[config.mk]
export PLATFORM = ihp-sg13g2
export DESIGN_NAME = apb_manager_arbiter
export DESIGN_NICKNAME = d
export VERILOG_FILES = /design/src/rtl/apb_manager_arbiter.sv
export SDC_FILE = /design/constraint.sdc
export NUM_CORES = 1
export LEC_CHECK = 0
export BUFFER_PORTS_ARGS = -buffer_cell sg13g2_buf_2
export CORE_ASPECT_RATIO = 0.6
export CORE_MARGIN = 17
export CORE_UTILIZATION = 43
export CTS_CLUSTER_SIZE = 7
export DETAILED_ROUTE_END_ITERATION = 8
export PLACE_DENSITY = 0.93
export SLEW_MARGIN = 10
export SYNTH_ARGS = -nofsm -noshare
export SYNTH_HDL_FRONTEND = slang
export SYNTH_SLANG_ARGS = --single-unit
[constraint.sdc]
create_clock -name clk -period 1.4 [get_ports clk]
set_input_delay 0.14 -clock clk [delete_from_list [all_inputs] [get_ports clk]]
set_output_delay 0.14 -clock clk [all_outputs]
set_load 0.05 [all_outputs]
[src/rtl/apb_manager_arbiter.sv]
// Round-robin arbiter and APB SETUP/ACCESS sequencer sharing one bus among NumReq requesters.
// Optional ACCESS watchdog enabled by defining APB_ARB_TIMEOUT_EN.
//
// state  | meaning
// IDLE   | no transfer; pick next requester at or after rr_ptr
// SETUP  | busSel asserted, address/control driven, busEnable low
// ACCESS | busEnable high, waiting for busReady (or watchdog)
module apb_manager_arbiter #(
    parameter int NumReq        = 4,
    parameter int AddrWidth     = 32,
    parameter int DataWidth     = 32,
    parameter int PrphNum       = 8,
    parameter int TimeoutCycles = 16
) (
    input  logic                          clk,
    input  logic                          nReset,
    input  logic [NumReq-1:0]             reqValid,
    input  logic [NumReq-1:0]             reqWrite,
    input  logic [NumReq*AddrWidth-1:0]   reqAddr,
    input  logic [NumReq*DataWidth-1:0]   reqWData,
    input  logic [NumReq*3-1:0]           reqProt,
    output logic [NumReq-1:0]             reqDone,
    output logic [DataWidth-1:0]          reqRData,
    output logic                          reqError,
    output logic [PrphNum-1:0]            busSel,
    output logic                          busEnable,
    output logic                          busWrite,
    output logic [AddrWidth-1:0]          busAddr,
    output logic [DataWidth-1:0]          busWData,
    output logic [2:0]                    busProt,
    input  logic                          busReady,
    input  logic [DataWidth-1:0]          busRData,
    input  logic                          busSubError
);

    localparam int GntW = (NumReq > 1) ? $clog2(NumReq) : 1;
    localparam int SelW = $clog2(PrphNum);

    localparam logic [1:0] ST_IDLE   = 2'd0;
    localparam logic [1:0] ST_SETUP  = 2'd1;
    localparam logic [1:0] ST_ACCESS = 2'd2;

    logic [1:0]           state;
    logic [GntW-1:0]      rr_ptr;
    logic [GntW-1:0]      grant;
    logic [GntW-1:0]      next_grant;
    logic                 any_valid;
    logic [AddrWidth-1:0] next_addr;
    logic [SelW-1:0]      sel_idx;
    logic                 timeout_hit;
    logic                 complete;

    // Scan downward so the requester closest to rr_ptr is the last (winning) assignment.
    always_comb begin
        logic [GntW-1:0] idx;
        idx        = '0;
        next_grant = rr_ptr;
        any_valid  = 1'b0;
        for (int k = NumReq - 1; k >= 0; k--) begin
            idx = GntW'((int'(rr_ptr) + k) % NumReq);
            if (reqValid[idx]) begin
                next_grant = idx;
                any_valid  = 1'b1;
            end
        end
    end

    assign next_addr = reqAddr[next_grant*AddrWidth +: AddrWidth];
    assign sel_idx   = next_addr[AddrWidth-1 -: SelW];

`ifdef APB_ARB_TIMEOUT_EN
    localparam int CntW = $clog2(TimeoutCycles) + 1;

    logic [CntW-1:0] wait_cnt;

    assign timeout_hit = (state == ST_ACCESS) && !busReady
                         && (wait_cnt == CntW'(TimeoutCycles));

    always_ff @(posedge clk or negedge nReset) begin
        if (!nReset) begin
            wait_cnt <= '0;
        end else if (state == ST_IDLE && any_valid) begin
            wait_cnt <= '0;
        end else if (state == ST_ACCESS && !busReady && !timeout_hit) begin
            wait_cnt <= wait_cnt + 1'b1;
        end
    end
`else
    assign timeout_hit = 1'b0;
`endif

    assign complete = (state == ST_ACCESS) && (busReady || timeout_hit);
    assign reqDone  = complete ? (NumReq'(1) << grant) : '0;
    // Gate read data so it is never X outside completion, and zero on a watchdog abort.
    assign reqRData = (complete && !timeout_hit) ? busRData : '0;
    assign reqError = complete && (busSubError || timeout_hit);

    always_ff @(posedge clk or negedge nReset) begin
        if (!nReset) begin
            state     <= ST_IDLE;
            rr_ptr    <= '0;
            grant     <= '0;
            busSel    <= '0;
            busEnable <= 1'b0;
            busWrite  <= 1'b0;
            busAddr   <= '0;
            busWData  <= '0;
            busProt   <= '0;
        end else begin
            case (state)
                ST_IDLE: begin
                    if (any_valid) begin
                        state    <= ST_SETUP;
                        grant    <= next_grant;
                        busWrite <= reqWrite[next_grant];
                        busAddr  <= next_addr;
                        busWData <= reqWData[next_grant*DataWidth +: DataWidth];
                        busProt  <= reqProt[next_grant*3 +: 3];
                        busSel   <= PrphNum'(1) << sel_idx;
                    end
                end
                ST_SETUP: begin
                    state     <= ST_ACCESS;
                    busEnable <= 1'b1;
                end
                ST_ACCESS: begin
                    if (complete) begin
                        state     <= ST_IDLE;
                        busSel    <= '0;
                        busEnable <= 1'b0;
                        rr_ptr    <= GntW'((int'(grant) + 1) % NumReq);
                    end
                end
                default: state <= ST_IDLE;
            endcase
        end
    end

endmodule

[ihp-sg13g2_excerpts/config.mk]
# Excerpt of ihp-sg13g2/config.mk
# The design's config.mk overrides what is set with ?=.
export DONT_USE_CELLS += \
sg13g2_lgcp_1 \
sg13g2_sighold \
sg13g2_slgcp_1 \
sg13g2_dfrbp_2
export IO_PLACER_V ?= Metal2
export IO_PLACER_H ?= Metal3
export CORE_MARGIN ?= 17.5
export PLACE_DENSITY ?= 0.65
export MIN_ROUTING_LAYER    ?= Metal2
export MAX_ROUTING_LAYER    ?= Metal5
[ihp-sg13g2_excerpts/tech.lef]
# Excerpt of ihp-sg13g2/lef/sg13g2_tech.lef
LAYER Metal2
  TYPE ROUTING ;
  DIRECTION VERTICAL ;
  PITCH 0.48 ;
  WIDTH 0.20 ;
END Metal2
LAYER Metal3
  TYPE ROUTING ;
  DIRECTION HORIZONTAL ;
  PITCH 0.42 ;
  WIDTH 0.20 ;
END Metal3
LAYER Metal4
  TYPE ROUTING ;
  DIRECTION VERTICAL ;
  PITCH 0.48 ;
  WIDTH 0.20 ;
END Metal4
LAYER Metal5
  TYPE ROUTING ;
  DIRECTION HORIZONTAL ;
  PITCH 0.42 ;
  WIDTH 0.20 ;
END Metal5
# Excerpt of ihp-sg13g2/lef/sg13g2_stdcell.lef
SITE CoreSite
  CLASS CORE ;
  SIZE 0.48 BY 3.78 ;
END CoreSite
[ihp-sg13g2_excerpts/setRC.tcl]
# Excerpt of ihp-sg13g2/setRC.tcl
# Resistance in kohm and capacitance in pF, per um of wire. Final timing uses extracted values instead.
set_layer_rc -layer Metal2 -resistance 2.53519E-03 -capacitance 1.69121E-04
set_layer_rc -layer Metal3 -resistance 1.54329E-03 -capacitance 1.82832E-04
set_layer_rc -layer Metal4 -resistance 6.31424E-04 -capacitance 1.66454E-04
set_layer_rc -layer Metal5 -resistance 6.84051E-04 -capacitance 8.57431E-05
set_wire_rc -signal -resistance 2.07259E-03 -capacitance 1.73072E-04
set_wire_rc -clock -resistance 2.48603E-03 -capacitance 1.44812E-04
[ihp-sg13g2_excerpts/cells.lib]
/* An excerpt, not the whole library; the values are those that the flow read. Cells: for some kinds
   of gate, the type with the most total area after synthesis of run 1. It also covers part of the
   worst setup path after layout of run 1. Delay tables are given for some arcs of that path, cut to
   the rows and columns near its slews and loads. Further tables are examples, with their first few
   index points only. Everything else is left out. */
/* ihp-sg13g2/lib/sg13g2_stdcell_typ_1p20V_25C.lib */
library (sg13g2_stdcell_typ_1p20V_25C) {
  delay_model : table_lookup;
  capacitive_load_unit (1,pf);
  leakage_power_unit : "1pW";
  time_unit : "1ns";
  voltage_unit : "1V";
  nom_temperature : 25;
  nom_voltage : 1.2;
  operating_conditions (sg13g2_stdcell_typ_1p20V_25C) {
    process : 1;
    temperature : 25;
    voltage : 1.2;
  }
  lu_table_template (TIMING_DELAY_7x7ds1) {
    variable_1 : input_net_transition;
    variable_2 : total_output_net_capacitance;
  }
  power_lut_template (passive_POWER_7x1ds1) {
    variable_1 : input_transition_time;
  }
  cell (sg13g2_and2_1) {
    area : 9.072;
    cell_leakage_power : 137.61;
    pin (X) {
      direction : "output";
      function : "(A*B)";
      timing () {
        related_pin : "B";
        timing_sense : positive_unate;
        timing_type : combinational;
        cell_rise (TIMING_DELAY_7x7ds1) {
          index_1 ("0.0186, 0.0966");
          index_2 ("0.001, 0.0234");
          values ( \
            "0.0708644, 0.139707", \
            "0.101782, 0.171414" \
          );
        }
      }
    }
    pin (A) {
      direction : "input";
      capacitance : 0.00254256;
      rise_capacitance : 0.00254437;
      fall_capacitance : 0.00254074;
    }
    pin (B) {
      direction : "input";
      capacitance : 0.00253612;
      rise_capacitance : 0.0025895;
      fall_capacitance : 0.00248274;
    }
  }
  cell (sg13g2_buf_1) {
    area : 7.2576;
    pin (X) {
      direction : "output";
      function : "A";
      timing () {
        related_pin : "A";
        timing_sense : positive_unate;
        timing_type : combinational;
        cell_rise (TIMING_DELAY_7x7ds1) {
          index_1 ("0.0186, 0.0966, 0.174");
          index_2 ("0.001, 0.0234");
          values ( \
            "0.0497009, 0.115315", \
            "0.0829743, 0.149228", \
            "0.103788, 0.170779" \
          );
        }
      }
    }
    pin (A) {
      direction : "input";
      capacitance : 0.00226339;
      rise_capacitance : 0.00229273;
      fall_capacitance : 0.00223405;
    }
  }
  cell (sg13g2_buf_16) {
    area : 45.36;
    cell_leakage_power : 1385.39;
    pin (X) {
      direction : "output";
      function : "A";
    }
    pin (A) {
      direction : "input";
      capacitance : 0.0170499;
      rise_capacitance : 0.0173358;
      fall_capacitance : 0.016764;
    }
  }
  cell (sg13g2_buf_4) {
    area : 14.5152;
    pin (X) {
      direction : "output";
      function : "A";
      timing () {
        related_pin : "A";
        timing_sense : positive_unate;
        timing_type : combinational;
        cell_rise (TIMING_DELAY_7x7ds1) {
          index_1 ("0.0186, 0.0966");
          index_2 ("0.001, 0.0936");
          values ( \
            "0.0708627, 0.146472", \
            "0.112562, 0.189354" \
          );
        }
      }
    }
    pin (A) {
      direction : "input";
      capacitance : 0.00370215;
      rise_capacitance : 0.0038592;
      fall_capacitance : 0.00354511;
    }
  }
  cell (sg13g2_dfrbpq_1) {
    area : 48.9888;
    cell_leakage_power : 510.516;
    pin (Q) {
      direction : "output";
      function : "IQ";
      timing () {
        related_pin : "CLK";
        timing_sense : non_unate;
        timing_type : rising_edge;
        cell_rise (TIMING_DELAY_7x7ds1) {
          index_1 ("0.0186, 0.0966");
          index_2 ("0.001, 0.0234");
          values ( \
            "0.156312, 0.221556", \
            "0.193883, 0.259702" \
          );
        }
      }
    }
    pin (CLK) {
      direction : "input";
      capacitance : 0.00276968;
      rise_capacitance : 0.00296935;
      fall_capacitance : 0.00253673;
      internal_power () {
        rise_power (passive_POWER_7x1ds1) {
          index_1 ("0.0186, 0.0966, 0.174");
          values ( \
            "0.0110468, 0.0106605, 0.0106869" \
          );
        }
      }
    }
    pin (D) {
      direction : "input";
      capacitance : 0.00141962;
      rise_capacitance : 0.00140953;
      fall_capacitance : 0.00142972;
    }
    pin (RESET_B) {
      direction : "input";
      capacitance : 0.00508666;
      rise_capacitance : 0.00509659;
      fall_capacitance : 0.00507838;
    }
    ff (IQ,IQN) {
      clear : "RESET_B'";
      clocked_on : "CLK";
      next_state : "D";
    }
  }
  cell (sg13g2_mux4_1) {
    area : 38.1024;
    cell_leakage_power : 464.975;
    pin (X) {
      direction : "output";
      function : "(A0*(!S0*!S1))+(A1*(S0*!S1))+(A2*(!S0*S1))+(A3*(S0*S1))";
    }
    pin (A0) {
      direction : "input";
      capacitance : 0.0027824;
      rise_capacitance : 0.00282588;
      fall_capacitance : 0.00273892;
    }
    pin (A1) {
      direction : "input";
      capacitance : 0.00275974;
      rise_capacitance : 0.00280055;
      fall_capacitance : 0.00271894;
    }
    pin (A2) {
      direction : "input";
      capacitance : 0.00278105;
      rise_capacitance : 0.0028228;
      fall_capacitance : 0.0027393;
    }
    pin (A3) {
      direction : "input";
      capacitance : 0.00284281;
      rise_capacitance : 0.00288339;
      fall_capacitance : 0.00280222;
    }
    pin (S0) {
      direction : "input";
      capacitance : 0.00824878;
      rise_capacitance : 0.00983066;
      fall_capacitance : 0.0066669;
    }
    pin (S1) {
      direction : "input";
      capacitance : 0.00501805;
      rise_capacitance : 0.0050733;
      fall_capacitance : 0.0049628;
    }
  }
  cell (sg13g2_nor2b_2) {
    area : 12.7008;
    pin (Y) {
      direction : "output";
      function : "!(A+!B_N)";
      timing () {
        related_pin : "B_N";
        timing_sense : positive_unate;
        timing_type : combinational;
        cell_rise (TIMING_DELAY_7x7ds1) {
          index_1 ("0.0186, 0.0966");
          index_2 ("0.001, 0.0468");
          values ( \
            "0.0785573, 0.213982", \
            "0.116584, 0.252127" \
          );
        }
      }
    }
    pin (A) {
      direction : "input";
      capacitance : 0.00567165;
      rise_capacitance : 0.00582798;
      fall_capacitance : 0.00551533;
    }
    pin (B_N) {
      direction : "input";
      capacitance : 0.00268047;
      rise_capacitance : 0.00272502;
      fall_capacitance : 0.00263592;
    }
  }
}
Word-level counts from Yosys, hierarchy flattened

Index checks and enable logic that the tools add are counted.

Bits in registers: 83
Bits of input ports: 312
Output and inout bits: 114
Logic and storage cells: 66

Add/subtract/negate cells: 4
Multiply operators: 1
Order comparisons: 5
Equal/unequal tests: 4
Shift operators: 5
Mux-type cells: 28
Reductions and logical operators: 10

Operators with widths:

| operator              | count |
|---|---|
| $shiftx A128 B8 Y32   | 2 |
| $mux W32              | 1 |
| $mux W8               | 2 |
| $pmux W8 S2           | 1 |
| $lt A2 B3 Y1 const B  | 5 |
| $mux W2               | 6 |
| $shiftx A12 B5 Y3     | 1 |
| $bmux W1 S2           | 5 |
| $mux W1               | 10 |
| $reduce_and A2 Y1     | 4 |
| $shl A1 B3 Y8 const A | 1 |
| $pmux W2 S3           | 1 |
| $add A2 B1 Y2 const B | 2 |
| $add A2 B2 Y2 const B | 2 |
| $mul A2 B2 Y4 const B | 1 |
| $mux W4               | 1 |
| $ne A2 B2 Y1 const B  | 2 |
| $reduce_bool A2 Y1    | 2 |
| $shl A1 B2 Y4 const A | 1 |
| $reduce_and A3 Y1     | 1 |
| $eq A2 B1 Y1 const B  | 1 |
| $eq A2 B2 Y1 const B  | 1 |
| $logic_and A1 B1 Y1   | 2 |
| $logic_not A2 Y1      | 1 |
| $pmux W1 S2           | 1 |

Longest topological paths before layout

Gate-level depths: netlist of run 1.

Depth after elaboration: 11
Depth in mapped cells: 9
Gate-level depth less buffers: 6

Least setup slack after synthesis of run 1

Ideal clock, no wire load.

Kind: register -> register
Start: reg rr_ptr[1]
End: reg busAddr[24]
Library setup time: 0.123 ns
Arrival: 1.168 ns
Data required time: 1.277 ns
Slack: 0.108 ns
Stages on the path, launching flop included: 10
Path buffers: 4
Period minus slack after synthesis: 1.292 ns
Cell sequence: dfrbpq_1 buf_8 nand2b_1 o21ai_1 a221oi_1 buf_8 buf_16 buf_16 mux4_1 mux2_1

Longest elaborated chain between the ends: 8
Elaborated cells between the ends (all ways): 21
Classes of those cells: add/sub (3); shift (1); mux (16); reduce/logical (1)

Ends and longest elaborated chain:

| item                                                            | line | source |
|---|---|---|
| start: declaration                                              | 44   | `logic [GntW-1:0] rr_ptr;` |
| start signal: assignment                                        | 131  | `rr_ptr <= GntW'((int'(grant) + 1) % NumReq);` |
| $add A2 B2 Y2                                                   | 60   | `idx = GntW'((int'(rr_ptr) + k) % NumReq);` |
| $bmux W1 S2                                                     | 61   | `if (reqValid[idx]) begin` |
| $mux W1 (implied by the code)                                   | 61   |  |
| $mux W2 / $mux W1 (equally long branches) (4 in a row)          | 61   |  |
| $shiftx A128 B8 Y32 / $reduce_and A2 Y1 (equally long branches) | n/a  |  |
| end signal: assignment                                          | 116  | `busAddr <= next_addr;` |
| end: declaration                                                | 28   | `output logic [AddrWidth-1:0] busAddr,` |

Several ways; a longest one is shown, not always the timed one. The select of a mux whose other input is x is not followed.
A chain may end at the register's enable or synchronous reset.

Worst setup path in the final report of run 1

Start: reg state[1]
End: out reqError

Longest elaborated chain between the ends: 3

Ends and longest elaborated chain:

| item                     | line | source |
|---|---|---|
| start: declaration       | 43   | `logic [1:0] state;` |
| start signal: assignment | 100  | `state <= ST_IDLE;` |
| start signal: assignment | 113  | `state <= ST_SETUP;` |
| start signal: assignment | 123  | `state <= ST_ACCESS;` |
| $eq A2 B2 Y1             | 92   | `assign complete = (state == ST_ACCESS) && (busReady \|\| timeout_hit);` |
| $logic_and A1 B1 Y1      | 92   |  |
| $logic_and A1 B1 Y1      | 96   | `assign reqError = complete && (busSubError \|\| timeout_hit);` |
| end: declaration         | 24   | `output logic reqError,` |

Every way passes these cells.

Cells and area after synthesis of run 1, for the excerpt's cell types

Cells by type:

| cell                          | count | total area (sq um) |
|---|---|---|
| dfrbpq_1                      | 83    | 4066.1 |
| mux4_1                        | 68    | 2591.0 |
| and2_1                        | 35    | 317.5 |
| buf_16                        | 5     | 226.8 |
| buf_4                         | 5     | 72.6 |
| buf_1                         | 7     | 50.8 |
| nor2b_2                       | 1     | 12.7 |
| types not in the excerpt (23) | 144   | 2001.3 |
| total                         | 348   | 9338.7 |

Slew, load and delay along the final worst setup path of run 1

Extracted parasitics: loads include the wires, and delays are computed at the effective capacitance, not at the whole load.

Kind: register -> output
Clock arrival at the launching flip-flop: 0.2902 ns

Arcs:

| cell     | arc    | edge in and out | input wire delay (ns) | slew at the input (ns) | load capacitance (pF) | arc delay (ns) | output arrival (ns) |
|---|---|---|---|---|---|---|---|
| dfrbpq_1 | CLK->Q | rise->rise      | 0.0000                | 0.0270                 | 0.0154                | 0.2024         | 0.4926 |
| nor2b_2  | B_N->Y | rise->rise      | 0.0001                | 0.0709                 | 0.0196                | 0.1588         | 0.6514 |
| and2_2   | A->X   | rise->rise      | 0.0003                | 0.1015                 | 0.0373                | 0.1820         | 0.8337 |
| buf_1    | A->X   | rise->rise      | 0.0007                | 0.0919                 | 0.0042                | 0.0904         | 0.9248 |
| buf_1    | A->X   | rise->rise      | 0.0000                | 0.0294                 | 0.0185                | 0.1055         | 1.0303 |
| and2_1   | B->X   | rise->rise      | 0.0001                | 0.0828                 | 0.0122                | 0.1311         | 1.1615 |
| buf_4    | A->X   | rise->rise      | 0.0003                | 0.0614                 | 0.0573                | 0.1394         | 1.3011 |

Arrival: 1.3024 ns
Data required time: 1.2600 ns
Slack: -0.0424 ns

==> results.toml, run 1 <==
[outcome]
outcome = "finished, violations left"
violations = "fanout limit, setup timing"

[worst_setup_path]
crit_required_ns = 1.26
crit_path_max_fanout = 6
critical_path_class = "reg2out"
critical_path_arrival_ns = 1.30
cp-end-kind = "primary output"
worstSetupStartpointType = "flip-flop"

[finish]
fin_area_um2 = 14700
fill_cells = 866
antenna_cells = 0
nets = 1159
drive_above_1_share_pct = 58.0
syn_to_final_growth_pct = 57.8
layout_common_cells = "419 x buf_2, 81 x dfrbpq_1, 68 x mux4_1, 68 x mux2_1, 42 x buf_1"
layout_commonest_cell = "buf_2"

[power_and_ir_drop]
ir_worst_vdd_mv = 11.9
power.leakage_nw = 536
p_per_area_nw_per_um2 = 1110

[drt]
firstDrtPassIters = 4
antenna_left = 0
wirelength_um = 32900
wl_metal4_um = 907
wl_per_cell_um = 38.4
vias_per_cell = 5.83
dr_wl_metal3_um = 14700
top_layer_used = "Metal4"
vias = 5002
wl_metal2_um = 17300
drc = 0
drt_iter0_drc = 299

[run]
cap_violations = 0

[floorplanning]
tapCellCount = 0
coreArea_um2 = 20800
rows = 29
die_width_um = 224
initial_utilization_pct = 44.9
die_height_um = 148
dieArea_um2 = 33200
io_pins = 426

[sta]
finalSetupViolCount = 8
period_share_pct = 103
drv_fanout = 1
tns_ns = -0.101
post-route-worst-setup-slack_ns = -0.0424
rsz0062_at_grt = "yes"
max_freq_ghz = 0.693
finalClockSkew_ns = 0.00236
period_minus_slack_ns = 1.44
worst_pin_slew_ns = 0.261
slew_headroom_pct = 89.6
hold_viol = 0
drv_slew = 0

[synth]
synth_area_um2 = 9340
ys_top_cells_by_area = "dfrbpq_1 44%, mux4_1 28%, mux2_1 13%, and2_1 3.4%, buf_16 2.4%"
syn_inst = 348
ys.warnings.count = 1
synth_nets = 660
syn_avg_cell_area_um2 = 26.8
synth_largest_area_cell = "dfrbpq_1"
seq_area_frac_synth_pct = 43.5
synthDistinctLibCells = 30
ys_ff_latch = 83
synth_top_area_share_pct = 43.5

[global_routing]
track_usage_pct = 12.2
grt_max_degree = 17
grt_pass1_vias = 5245
grt_pass1_wl_um = 44500
grt_overflow = 0
grt_antenna_before_repair = 0

[clocking]
cts_tree = "done"
cts_root_buf = "buf_8"
cts.path.max_buffers = 2
cts.sinks = 83
numCtsBuffers = 17
htree_levels = 4
cts.clk_slew.worst_paths_ns = 0.03
postCtsHoldBufs = 0
clk_latency_ns = 0.29

[hold_path]
min_path_type = "in2reg"

[place]
gp_congestion = 0.655
dpl_cell_area_um2 = 13500
dpl_worst_slack_ns = -0.162
io_buffers = 425
dp_hpwl_um = 27400
## flip-flops by register name, indices dropped and copies added, names as in the netlist
register   flops
busWrite       1
busWData      32
busProt        3
busSel         8
rr_ptr         2
busAddr       32
state          2
busEnable      1
grant          2
## final cells by class
cell class | instances | area, µm² | area share, %
clock buffer | 17 | 749 | 5.08
multi-input combinational | 229 | 4720 | 32.0
inverter | 5 | 29.0 | 0.197
sequential | 83 | 4070 | 27.6
timing repair buffer | 511 | 5100 | 34.6
clock inverter | 13 | 70.8 | 0.480
## stage by stage
step / std cells / power (mW) / hold WS [ns] / util [%]
6_report: 858 / 16.3 / 0.110 / 70.9
4_1_cts: 849 / 16.1 / 0.0848 / 69.3
5_1_grt: 858 / 17.0 / 0.0935 / 70.9
3_3_place_gp: 817 / 13.3 / 0.280 / 64.9
3_5_place_dp: 817 / 13.5 / 0.281 / 64.9
2_1_floorplan: 348 / 11.3 / 0.237 / -
## what timing repair did
item / CTS / global route
gates resized for setup: 16 / 37
endpoints found under the hold margin: 0 / 0
pin swaps: 2 / 8
setup buffers: 2 / 9
setup endpoints to repair: 86 / 83
## Yosys cell counts
library cell  count
nand3_1           8
buf_4             5
nor2b_2           1
a21o_1            2
or2_1             3
mux2_1           68
nor2_1            3
buf_1             7
and2_1           35
and3_1            1
inv_1             4
nand2_1           4
nand3b_1          1
nand4_1           1
dfrbpq_1         83
o21ai_1          14
nand2b_2          2
xnor2_1           1
inv_2             1
a221oi_1          1
buf_8             4
buf_2            10
nor2b_1           3
nand2b_1          5
a21oi_1           2
mux4_1           68
buf_16            5
nor3_1            2
or3_1             2
nand2_2           2
## worst paths after layout
check	start	slack, ns	cells after the start	endpoint
min in group asynchronous	nReset	0.12	1	busWData[24]
max reg2reg	rr_ptr[1]	-0.02	8	busAddr[27]
min reg2reg	busSel[2]	0.29	2	busSel[2]
max	state[1]	-0.04	6	reqError
max in group asynchronous	nReset	0.86	3	busAddr[8]
min	busReady	0.11	3	rr_ptr[1]
## cell families after synthesis
group	share of synthesized area, %
AO/OA/AOI/OAI	1.98
XOR/XNOR	0.155
buffers and inverters	6.04
flip-flops	43.5
multiplexers	41.0
AND/OR/NAND/NOR	7.32
## report_power, final
group,total [mW],switching (mW),internal [mW]
Combinational,8.49,4.26,4.23
Clock,2.52,0.787,1.74
Sequential,5.34,0.438,4.90
Total,16.3,5.48,10.9
## metal layers
metal,global-route usage (%),vias up
Metal1,-,2497
Metal2,30.4,2367
Metal3,19.6,138
Metal4,0,0
Metal5,0,-
## critical path, stage by stage (launching register included)
cell	delay [ns]
dfrbpq_1	0.20
nor2b_2	0.16
and2_2	0.18
buf_1	0.09
buf_1	0.11
and2_1	0.13
buf_4	0.14
No activity file was read; power rests on OpenSTA's default activity.
==> inputs of run 2 (changes only) <==
--- a/config.mk
+++ b/config.mk
@@ -6,12 +6,14 @@
 export NUM_CORES = 1
 export LEC_CHECK = 0
 export BUFFER_PORTS_ARGS = -buffer_cell sg13g2_buf_2
+export CAP_MARGIN = 20
 export CORE_ASPECT_RATIO = 0.6
 export CORE_MARGIN = 17
 export CORE_UTILIZATION = 43
 export CTS_CLUSTER_SIZE = 7
 export DETAILED_ROUTE_END_ITERATION = 8
-export PLACE_DENSITY = 0.93
+export PLACE_DENSITY = 0.82
+export SKIP_CTS_REPAIR_TIMING = 1
 export SLEW_MARGIN = 10
 export SYNTH_ARGS = -nofsm -noshare
 export SYNTH_HDL_FRONTEND = slang
==> run 2 against run 1 <==
Against the previous run: the flow still finishes with violations (fanout limit, setup timing); wire length shrank 5.2%; die area unchanged; critical path depth grew 3; design area up 0.50%; non-clock buffer count increased by 3; via count down 2.7%; clock-buffer cell count unchanged; critical endpoint is now busAddr[14]; flip-flop and latch count unchanged; register-to-register slack got worse by 0.02 ns.
==> results.toml, run 2 (synthesis results as in run 1) <==
[outcome]
outcome = "finished, violations left"
violations = "fanout limit, setup timing"

[sta]
drv_slew = 0
worst_pin_slew_ns = 0.254
max_freq_ghz = 0.697
rsz0062_at_grt = "yes"
period_share_pct = 103
hold_viol = 0
drv_fanout = 1
period_minus_slack_ns = 1.44
slew_headroom_pct = 89.9
finalClockSkew_ns = 0.00298
tns_ns = -0.0537
finalSetupViolCount = 4
post-route-worst-setup-slack_ns = -0.0356
whs_ns = 0.0843

[finish]
drive_above_1_share_pct = 58.2
antenna_cells = 0
layout_commonest_cell = "buf_2"
layout_common_cells = "436 x buf_2, 81 x dfrbpq_1, 68 x mux4_1, 68 x mux2_1, 41 x buf_1"
syn_to_final_growth_pct = 58.6
nets = 1162
top_regs = "busAddr x32, busWData x32, busSel x8"

[global_routing]
grt_pass1_wl_um = 43800
grt_pass1_vias = 5369
grt_max_degree = 17
grt_overflow = 0
track_usage_pct = 11.9
grt_antenna_before_repair = 0

[clocking]
cts.clk_slew.worst_paths_ns = 0.03
cts_tree = "done"
htree_levels = 4
cts.sinks = 83
cts_root_buf = "buf_8"
cts.path.max_buffers = 2
clk_latency_ns = 0.29
numCtsBuffers = 17

[power_and_ir_drop]
ir_worst_vdd_mv = 12.4
p_per_area_nw_per_um2 = 1110
power.leakage_nw = 532

[drt]
wl_per_cell_um = 36.2
wirelength_um = 31200
vias_per_cell = 5.65
vias = 4868
drt_iter0_drc = 251
drc = 0
firstDrtPassIters = 4
antenna_left = 0

[worst_setup_path]
critPathBufInv = 4
crit_path_cell_trace = "nor2b_2 > nand2b_1 > a221oi_1 > buf_8 > buf_16 > buf_1 > buf_2 > mux4_1 > mux2_1"
max_stage_delay_ns = 0.23
crit_path_max_fanout = 7
crit_required_ns = 1.57
worstSetupStartpointType = "flip-flop"
crit-reg2reg-launch = "rr_ptr[0]"
cp-end-kind = "flip-flop"
critical_path_class = "reg2reg"
crit_path_top_delay_cell = "a221oi_1"
r2r-end = "busAddr[14]"
cpLargestDelayFamily = "buffers and inverters"
worstRegToRegCells = 9
critical_path_arrival_ns = 1.61
crit_cells = 9
r2r_slack_ns = -0.04

[place]
gp_congestion = 0.671
dp_hpwl_um = 27100
io_buffers = 425

[floorplanning]
initial_utilization_pct = 44.9
dieArea_um2 = 33200
rows = 29
io_pins = 426
die_width_um = 224
tapCellCount = 0
die_height_um = 148
coreArea_um2 = 20800

[run]
cap_violations = 0

[hold_path]
min_path_type = "in2async"
## run 2: layer usage
layer	track usage, %	wire [µm]
Metal5	0	0
Metal4	0.286	706
Metal3	18.8	13500
Metal2	30.0	16900
## run 2: through the flow
stage / cell area [µm²] / setup WS (ns) / utilization (%) / total power [mW] / std cells
4_1_cts: 14400 / -0.149 / 69.5 / 16.2 / 849
5_1_grt: 14800 / -0.0746 / 71.3 / 17.0 / 861
6_report: 14800 / -0.0356 / 71.3 / 16.4 / 861
3_5_place_dp: 13600 / -0.124 / 65.6 / 13.6 / 819
3_3_place_gp: 13600 / -0.0214 / 65.5 / 13.4 / 818
2_1_floorplan: 9340 / 0.108 / - / 11.3 / 348
## run 2: worst max-delay path by stage
stage | from | end | slack (ns)
global route | rr_ptr[0] | busSel[1] | -0.07
finish | rr_ptr[0] | busAddr[14] | -0.04
floorplan | rr_ptr[1] | busAddr[24] | 0.11
detailed placement | reqValid[3] | busWData[3] | -0.12
global placement | reqValid[2] | busWData[20] | -0.02
CTS | state[1] | reqRData[15] | -0.15
## run 2: power by group
group	internal, mW	switching, mW	total [mW]
clock	1.74	0.774	2.51
sequential	4.90	0.428	5.32
combinational	4.36	4.21	8.56
total	11.0	5.41	16.4
## run 2: final cells by class
cell class | count | area [µm²]
fillers | 865 | 5970
repair buffers | 514 | 5180
multi-input cells | 229 | 4720
flip-flops and latches | 83 | 4070
clock buffers | 17 | 749
clock inverters | 13 | 70.8
inverters | 5 | 29.0
==> inputs of run 3 (changes only) <==
--- a/config.mk
+++ b/config.mk
@@ -13,6 +13,7 @@
 export CTS_CLUSTER_SIZE = 7
 export DETAILED_ROUTE_END_ITERATION = 8
 export PLACE_DENSITY = 0.82
+export RECOVER_POWER = 100
 export SKIP_CTS_REPAIR_TIMING = 1
 export SLEW_MARGIN = 10
 export SYNTH_ARGS = -nofsm -noshare
==> run 3 against run 2 <==
Against the previous run: the flow still finishes with violations (fanout limit, setup timing); die area unchanged; fmax rose by 0.70%; design area shrank 0.42%; largest cell class unchanged.
==> results.toml, run 3 (synthesis results as in run 1) <==
[sta]
drv_slew = 0
post-route-worst-setup-slack_ns = -0.0256
hold_viol = 0
slew_headroom_pct = 89.7
period_share_pct = 102
finalSetupViolCount = 4
period_minus_slack_ns = 1.43
worst_pin_slew_ns = 0.259
drv_fanout = 1
rsz0062_at_grt = "yes"
whs_ns = 0.0945
tns_ns = -0.0418
max_freq_ghz = 0.701
finalClockSkew_ns = 0.00287

[drt]
drc = 0
dr_wl_metal3_um = 13500
wl_metal4_um = 639
wl_metal2_um = 17000
firstDrtPassIters = 4
vias_per_cell = 5.66
wirelength_um = 31100
drt_iter0_drc = 251
antenna_left = 0
wl_per_cell_um = 36.1
vias = 4877

[place]
gp_congestion = 0.671
dp_hpwl_um = 27100
io_buffers = 425
dpl_worst_slack_ns = -0.124

[clocking]
clk_latency_ns = 0.29
htree_levels = 4
cts_root_buf = "buf_8"
cts.path.max_buffers = 2
cts.sinks = 83
cts.clk_slew.worst_paths_ns = 0.03
numCtsBuffers = 17
cts_tree = "done"

[floorplanning]
die_width_um = 224
die_height_um = 148
dieArea_um2 = 33200
io_pins = 426
coreArea_um2 = 20800
tapCellCount = 0
initial_utilization_pct = 44.9
rows = 29

[global_routing]
grt_antenna_before_repair = 0
grt_pass1_vias = 5369
track_usage_pct = 11.9
grt_pass1_wl_um = 43800
grt_max_degree = 17
grt_overflow = 0

[hold_path]
holdPathStages = 3
min_path_type = "in2reg"
whs_endpoint = "state[1]"
worstHoldStart = "busReady"

[worst_setup_path]
critical_path_class = "reg2reg"
critical_path_arrival_ns = 1.60
cpLargestDelayFamily = "buffers and inverters"
cp-end-kind = "flip-flop"
r2r-end = "busAddr[14]"
max_stage_delay_ns = 0.22
crit_path_cell_trace = "nand2b_1 > o21ai_1 > a221oi_1 > buf_8 > buf_16 > buf_1 > buf_2 > mux4_1 > mux2_1"
r2r_slack_ns = -0.03
crit_path_max_fanout = 7
crit_cells = 9
worstRegToRegCells = 9
crit-reg2reg-launch = "rr_ptr[1]"
worstSetupStartpointType = "flip-flop"
crit_path_top_delay_cell = "a221oi_1"
crit_required_ns = 1.57
critPathBufInv = 4

[power_and_ir_drop]
combPwrFrac_pct = 52.0
p_switching_mw = 5.39
ir_worst_vdd_mv = 12.4
p_per_area_nw_per_um2 = 1100
switching_share_pct = 33.1
finalPower_mw = 16.3
power.leakage_nw = 532
power.clock.fraction_pct = 15.4
power.share.sequential_pct = 32.6
p_int_mw = 10.9

[finish]
syn_to_final_growth_pct = 58.0
drive_above_1_share_pct = 54.4
layout_commonest_cell = "buf_2"
top_regs = "busAddr x32, busWData x32, busSel x8"
layout_common_cells = "405 x buf_2, 81 x dfrbpq_1, 72 x buf_1"
utilization_pct = 71.0
antenna_cells = 0
nets = 1162

[run]
cap_violations = 0

[outcome]
outcome = "finished, violations left"
violations = "fanout limit, setup timing"
[run 3: cell types whose count changed in the layout (fill, tap and decap cells not counted)]
cell / before / now
nor2b_1: 2 / 3
nor2b_2: 2 / 1
inv_1: 17 / 18
inv_2: 1 / 0
buf_2: 436 / 405
buf_1: 41 / 72
[run 3: power by group through the flow]
stage	registers [mW]	clock network, mW	logic (mW)
2_1_floorplan	7.00	0	4.29
3_3_place_gp	5.30	0	8.11
3_5_place_dp	5.34	0	8.26
4_1_cts	5.33	2.55	8.28
5_1_grt	5.42	2.64	8.85
6_report	5.31	2.51	8.46
[run 3: how the worst max path moves through the flow]
stage                      startpoint           end  slack [ns]
after floorplan             rr_ptr[1]   busAddr[24]        0.11
after global placement    reqValid[2]  busWData[20]       -0.02
after detailed placement  reqValid[3]   busWData[3]       -0.12
after CTS                    state[1]  reqRData[15]       -0.15
after global routing        rr_ptr[0]     busSel[1]       -0.07
final                       rr_ptr[1]   busAddr[14]       -0.03
[run 3: tightest hold or removal path, cell delays in order]
cell,delay [ns]
buf_2,0.06
inv_1,0.04
a21o_1,0.10
[run 3: area by class of cell]
type,count,area [µm²]
Fill cell,877,6030
Inverter,5,27.2
Multi-Input combinational cell,229,4710
Sequential cell,83,4070
Timing Repair Buffer,514,5120
Clock inverter,13,70.8
Clock buffer,17,749
[run 3: per-layer routing]
metal / global-route usage, % / up-vias / part of all wire (%)
Metal1: - / 2497 / -
Metal3: 18.8 / 87 / 43
Metal5: 0 / - / 0
Metal2: 30.0 / 2293 / 54
Metal4: 0.286 / 0 / 2.1
[run 3: stage by stage]
| stage | instances | cell area [µm²] |
|---|---|---|
| after floorplan | 348 | 9340 |
| after global placement | 818 | 13600 |
| after detailed placement | 819 | 13600 |
| after CTS | 849 | 14400 |
| after global routing | 861 | 14800 |
| final | 861 | 14800 |
